**src/rtl/mmio_console.sv**
```systemverilog
// Memory-mapped console peripheral.
// The CPU stores bytes into a TX FIFO, and the FIFO drains them to a
// valid/ready byte sink. The peripheral also exposes a STATUS register
// and a free-running CYCLE counter inside a 16-byte register window.
module mmio_console #(
    parameter logic [31:0] BASE_ADDR = 32'hF000_0000,
    parameter int          DEPTH     = 8
) (
    input  logic        clk,
    input  logic        rst,
    input  logic [31:0] memory_address,
    input  logic [31:0] memory_write,
    input  logic [3:0]  memory_byte_enable,
    input  logic        memory_we,
    output logic [31:0] memory_read,
    output logic        selected,
    output logic [7:0]  tx_data,
    output logic        tx_valid,
    input  logic        tx_ready,
    output logic        overflow
);

    localparam int        AW      = (DEPTH > 1) ? $clog2(DEPTH) : 1;
    localparam logic [AW:0] PTR_ONE = (AW + 1)'(1);

    localparam logic [1:0] OFF_TXDATA = 2'd0;
    localparam logic [1:0] OFF_STATUS = 2'd1;
    localparam logic [1:0] OFF_CYCLE  = 2'd2;

    logic [7:0]  mem [DEPTH];
    logic [AW:0] wptr;
    logic [AW:0] rptr;
    logic [AW:0] count;
    logic [7:0]  count_byte;
    logic [31:0] cycle;
    logic [1:0]  offset;
    logic        full;
    logic        empty;
    logic        push_req;
    logic        push_ok;
    logic        pop;
    logic        drop;
    logic        ovf_clear;
    logic [31:0] status_word;
    logic        unused_bits;

    // Address decode. The low two address bits select nothing.
    assign selected = (memory_address[31:4] == BASE_ADDR[31:4]);
    assign offset   = memory_address[3:2];

    // Pointer-derived FIFO state. The extra MSB tells full from empty.
    assign full       = (wptr[AW] != rptr[AW]) && (wptr[AW-1:0] == rptr[AW-1:0]);
    assign empty      = (wptr == rptr);
    assign count      = wptr - rptr;
    assign count_byte = 8'(count);

    // Store and drain handshakes. A pop in the same cycle frees the slot
    // that a push into a full FIFO needs, so that push still succeeds.
    assign push_req  = memory_we && selected && (offset == OFF_TXDATA) && memory_byte_enable[0];
    assign pop       = tx_valid && tx_ready;
    assign push_ok   = push_req && (!full || pop);
    assign drop      = push_req && full && !pop;
    assign ovf_clear = memory_we && selected && (offset == OFF_STATUS)
                       && memory_byte_enable[0] && memory_write[2];

    assign tx_valid    = !empty;
    assign status_word = {16'h0000, count_byte, 5'b00000, overflow, empty, full};

    // Bits that the register map never looks at.
    assign unused_bits = ^{memory_address[1:0], memory_write[31:8], memory_byte_enable[3:1]};

    // Head byte. An empty FIFO shows 0 so stale contents never leak out.
    always_comb begin
        tx_data = 8'h00;
        if (!empty) begin
            tx_data = mem[rptr[AW-1:0]];
        end else begin
            tx_data = 8'h00;
        end
    end

    // Zero-latency register read mux, driven by registered state only.
    always_comb begin
        memory_read = 32'h0000_0000;
        if (selected) begin
            case (offset)
                OFF_STATUS: memory_read = status_word;
                OFF_CYCLE:  memory_read = cycle;
                default:    memory_read = 32'h0000_0000;
            endcase
        end else begin
            memory_read = 32'h0000_0000;
        end
    end

    // FIFO storage. Contents need no reset because the pointers gate them.
    always_ff @(posedge clk) begin
        if (push_ok) begin
            mem[wptr[AW-1:0]] <= memory_write[7:0];
        end
    end

    // Write and read pointers.
    always_ff @(posedge clk or posedge rst) begin
        if (rst) begin
            wptr <= '0;
            rptr <= '0;
        end else begin
            if (push_ok) begin
                wptr <= wptr + PTR_ONE;
            end
            if (pop) begin
                rptr <= rptr + PTR_ONE;
            end
        end
    end

    // Sticky overflow flag. A drop in the same cycle as a clear wins.
    always_ff @(posedge clk or posedge rst) begin
        if (rst) begin
            overflow <= 1'b0;
        end else if (drop) begin
            overflow <= 1'b1;
        end else if (ovf_clear) begin
            overflow <= 1'b0;
        end
    end

    // Free-running cycle counter, wraps naturally at 32 bits.
    always_ff @(posedge clk or posedge rst) begin
        if (rst) begin
            cycle <= 32'h0000_0000;
        end else begin
            cycle <= cycle + 32'h0000_0001;
        end
    end

endmodule

```
**config.mk**
```make
export PLATFORM = ihp-sg13g2
export DESIGN_NAME = mmio_console
export DESIGN_NICKNAME = d
export VERILOG_FILES = /design/src/rtl/mmio_console.sv
export SDC_FILE = /design/constraint.sdc
export NUM_CORES = 1
export LEC_CHECK = 0
export ABC_AREA = 1
export BUFFER_PORTS_ARGS = -buffer_cell sg13g2_buf_2
export CAP_MARGIN = 20
export CORE_MARGIN = 20
export CORE_UTILIZATION = 50
export DETAILED_ROUTE_END_ITERATION = 16
export GPL_ROUTABILITY_DRIVEN = 0
export PLACE_DENSITY_LB_ADDON = 0.12
export SLEW_MARGIN = 10
export SYNTH_ARGS = -nofsm -noshare
export SYNTH_HDL_FRONTEND = slang
export SYNTH_SLANG_ARGS = --single-unit
```
**constraint.sdc**
```tcl
create_clock -name clk -period 3.2 [get_ports clk]
set_input_delay 0 -clock clk [delete_from_list [all_inputs] [get_ports clk]]
set_output_delay 0 -clock clk [all_outputs]
set_load 0.005 [all_outputs]
```
== Yosys cells after proc, flatten, opt, wreduce, memory -nomap -nowiden ==
Memory sizes are Yosys's and may differ from the RTL's.
Cells that the tools add are included.

* $add $sub $neg: 4
* Equality and inequality tests: 6
* Multiplexer cells: 7
* Reduce and logical (&&, ||, !) cells: 17

{| class="wikitable"
|+ Operators with widths
! cell !! number
|-
| 32-bit one-hot mux with 2 select lines || 1
|-
| 32-bit by 1-bit adder with 32-bit output (second input constant) || 1
|-
| 32-bit 2-to-1 mux || 1
|-
| 28-bit equality test (second input constant) || 1
|-
| 1-bit logical AND || 11
|-
| 4-bit by 1-bit adder with 4-bit output (second input constant) || 2
|-
| 8-bit 2-to-1 mux || 1
|-
| 4-bit equality test || 1
|-
| 1-bit 2-to-1 mux || 4
|-
| 4-bit subtractor || 1
|-
| 3-bit equality test || 1
|-
| 1-bit logical NOT || 3
|-
| 2-bit by 1-bit equality test with 1-bit output (second input constant) || 1
|-
| 2-bit equality test (second input constant) || 1
|-
| 2-bit logical NOT || 1
|-
| 2-bit nonzero test || 1
|-
| 1-bit logical OR || 1
|-
| 1-bit != test || 1
|}

* Register bits: 41
* Memory bits (writable): 64
* Memories kept: 1

{| class="wikitable"
|+ Memories
! name !! depth !! width !! read ports !! clocked after memory_dff !! wr ports !! RTL line !! text
|-
| mem || 8 || 8 || 1 || 0 || 1 || 30 || <nowiki>logic [7:0] mem [DEPTH];</nowiki>
|}

== Depth between registers and ports, before layout ==
* Depth in word-level cells: 7
* Mapped depth: 14
* Mapped depth without buffers: 13

== Worst setup path before layout ==
Ideal clock, no wire load.

* Path kind: reg-to-reg
* Start: reg cycle[0]
* End: reg cycle[29]
* Data arrival time: 2,268 ps
* Required time: 3,082 ps
* Setup slack: 814 ps
* Cell stages (with the launch flop): 13
* Path buffers: 0
* Cell sequence: dfrbpq_1 -> nand3_1 -> nor3_2 -> nand4_1 -> nor3_2 -> nand4_1 -> nor3_2 -> nand4_1 -> nor3_2 -> nand4_1 -> nor3_2 -> nand3_1 -> nor2b_1

* Longest elaborated chain between the ends: 1

{| class="wikitable"
|+ Ends and longest elaborated chain
! element !! RTL line !! text
|-
| from (decl) || 35 || <nowiki>logic [31:0] cycle;</nowiki>
|-
| from (signal assigned) || 134 || <nowiki>cycle <= cycle + 32'h0000_0001;</nowiki>
|-
| 32-bit by 1-bit adder with 32-bit output || 134 ||
|}

No other way between the ends.
A chain may end at the register's enable or synchronous reset.

== Worst setup path after layout ==
* Start: reg cycle[0]
* End: reg cycle[30]

The elaborated chain is that of the path after synthesis.

==> flow_summary.toml <==
[clock_network]
ctsResizeCount = 0
clk_latency_ns = 0.34
cts.sinks = 105
cts_tree = "done"
htreeDepth = 4
cts-root-buf = "buf_4"
ctsLongestPathBuffers = 2
clk_pin_slew_worst_paths_ns = 0.04
numCtsBuffers = 17

[logic_synthesis]
synthDominantCellAreaShare = 0.5542
synthXorXnorAreaFrac = 0.04379
synth_comb_area_leader = "simple AND/OR/NAND/NOR gates"
ys_top_cells_by_count = "105 x dfrbpq_1, 94 x nand2_1, 77 x o21ai_1, 59 x inv_1, 30 x nor3_1"
muxShareOfSynthArea = 0.02541
synthFlopType = "dfrbpq_1"
yosysTopAreaCell = "dfrbpq_1"
yosysMostFrequentCell = "dfrbpq_1"
synth_compound_area_frac = 0.1341
yosys_warnings = 1
synth_area_leaders = "dfrbpq_1 55%, o21ai_1 7.5%, nand2_1 7.3%, xnor2_1 3.8%, inv_1 3.5%"
avgSynthCellArea_um2 = 16.58
synthSimpleGateAreaFrac = 0.1853
synth.cell_area_um2 = 9282
yosys_register_bits = 105
synthDistinctLibCells = 25
ys_seq_area_frac = 0.5542
syn-instance-count = 560

[layout]
antenna_cells = 0
n_fill_cell = 942
utilization = 0.6243
drive_gt1_frac = 0.1423
nNetsFinal = 826
syn_to_final_growth_pct = 20.88

[floorplanning]
taps = 0
die_area_um2 = 31070
core_um2 = 17970
rows = 35
dieWidth_um = 176.3
die_h_um = 176.3
initial_core_util = 0.5165
io_pins = 115

[drt]
vias = 4473
wl_metal3_mm = 7.691
wl_per_cell_um = 24.36
drt_pass1_iterations = 4
drt-initial-drc-count = 210
vias_per_cell = 5.893
drc = 0
finalWirelength_mm = 18.49
antenna_left = 0
metal2_length_mm = 10.35
metal4_wirelength_um = 442

[setup_path]
crit_arrival_ns = 3.00
worstPathMaxFanout = 7
reg2regPathDepth = 14
crit_start = "cycle[0]"
r2r_start = "cycle[0]"
crit_type = "flop to flop"
startpoint_type = "flop"
required_ns = 3.43
cp-end-kind = "flop"

[timing]
slew_headroom = 0.8691
finalHoldViolations = 0
timing.fmax_mhz = 360.7
grt_setup_unrepaired = "no"
setup-tns-final_ns = 0
worstMarginPinSlew_ns = 0.3282
hold-worst-slack_ns = 0.008357
finalCritPeriodShare = 0.8665
fanout_violations = 1
fin_skew_ns = 0.005178
slew_viol_final = 0
min_period_ns = 2.773
setup_viol = 0
fin_ws_ns = 0.4273

[outcome]
failed_checks = "fanout limit"
status = "finished with violations"

[placed_design]
place_hpwl_mm = 14.35
port_buffers = 85
place_ws_ns = 0.3377

[worst_hold_path]
hold_class = "input pin to flop"
min_path_cells = 3
min-delay-start = "memory_write[4]"

[grt]
grt_pass1_wl_mm = 29.04
grt_max_degree = 17
grt_usage = 0.08138
grt_pass1_vias = 4459
antenna_found_initial = 0
overflow = 0

[power_and_ir_drop]
powerDensity_nw_per_um2 = 264.1
total_power_uw = 2963
power_leakage_uw = 0.4768
ir_drop_mv = 4.148

[run]
maxCapViolations = 0
-- what timing repair did --
| action | 4_1_cts | 5_1_grt |
|---|---|---|
| hold endpoints to repair | 36 | 0 |
| hold buffers | 9 | 0 |
| setup buffers | 0 | 3 |
| setup endpoints to repair | 0 | 3 |
-- report_power, final --
part | internal [uW] | switching [uW]
Clock | 384 | 326
Combinational | 174 | 264
Sequential | 1800 | 14.5
-- state kept, by name (all words and copies together), names as in the netlist --
signal / count
mem: 64
cycle: 32
rptr: 4
wptr: 4
overflow: 1
-- cell type report --
type	count	area, um^2	share of cell area
Multi-Input combinational cell	367	3607	0.3215
Tie cell	64	464.5	0.04140
Clock buffer	17	391.9	0.03493
Inverter	59	321.1	0.02862
Sequential cell	105	5144	0.4584
Timing Repair Buffer	140	1254	0.1117
Clock inverter	7	38.10	0.003396
-- critical path, cell delays in order, from the launching register on --
cell and delay, ns:
dfrbpq_1 0.24, nand3_1 0.16, nor3_2 0.18, nand4_1 0.30, nor3_2 0.22, nand4_1 0.27, nor3_2 0.22, nand4_1 0.14
buf_2 0.12, nor3_2 0.13, nand4_1 0.19, nor3_2 0.24, nand3_1 0.15, nand2_1 0.06, nand2_1 0.04
-- layer usage --
metal   up-vias  share of wire  GRT usage
Metal1     2313              -          -
Metal2     2068           0.56     0.2168
Metal3       92           0.42     0.1204
Metal4        0          0.024          0
Metal5        -              0          0
-- cells in the final DEF (no fill, tap or decap), types with 6 or more instances in the layout --
| cell type | n |
|---|---|
| a221oi_1 | 17 |
| nor2_1 | 21 |
| a21oi_1 | 15 |
| mux2_1 | 13 |
| nor2b_1 | 15 |
| buf_1 | 45 |
| o21ai_1 | 77 |
| nor3_1 | 30 |
| nand2_1 | 94 |
| nand4_1 | 8 |
| buf_8 | 16 |
| tiehi | 64 |
| dlygate4sd3_1 | 9 |
| a22oi_1 | 8 |
| nor4_1 | 7 |
| xnor2_1 | 24 |
| nand3_1 | 13 |
| a21o_1 | 6 |
| dfrbpq_1 | 105 |
| inv_1 | 66 |
| buf_2 | 86 |
-- final timing paths --
kind,to,slack [ns]
setup / recovery,cycle[30],0.43
hold / removal,mem[6][4],0.008
setup reg to reg,cycle[30],0.43
hold reg to reg,rptr[3],0.28
max in group asynchronous,wptr[3],2.14
min in group asynchronous,cycle[17],0.28
-- kinds of logic (layout without fill, tap and decap cells) --
kind of cell,count (synthesis),in the layout
compound gates,123,123
mux,13,13
simple gates,203,203
xor+xnor,28,28
flops,105,105
other cells,1,64
buf+inv,87,223
-- per-stage QoR --
step                cell area [um^2]  std cells
floorplan                       9740        623
global placement               10620        723
detailed placement             10620        723
CTS                            11200        756
global route                   11220        759
finish                         11220        759
(Power assumes the default switching activity.)
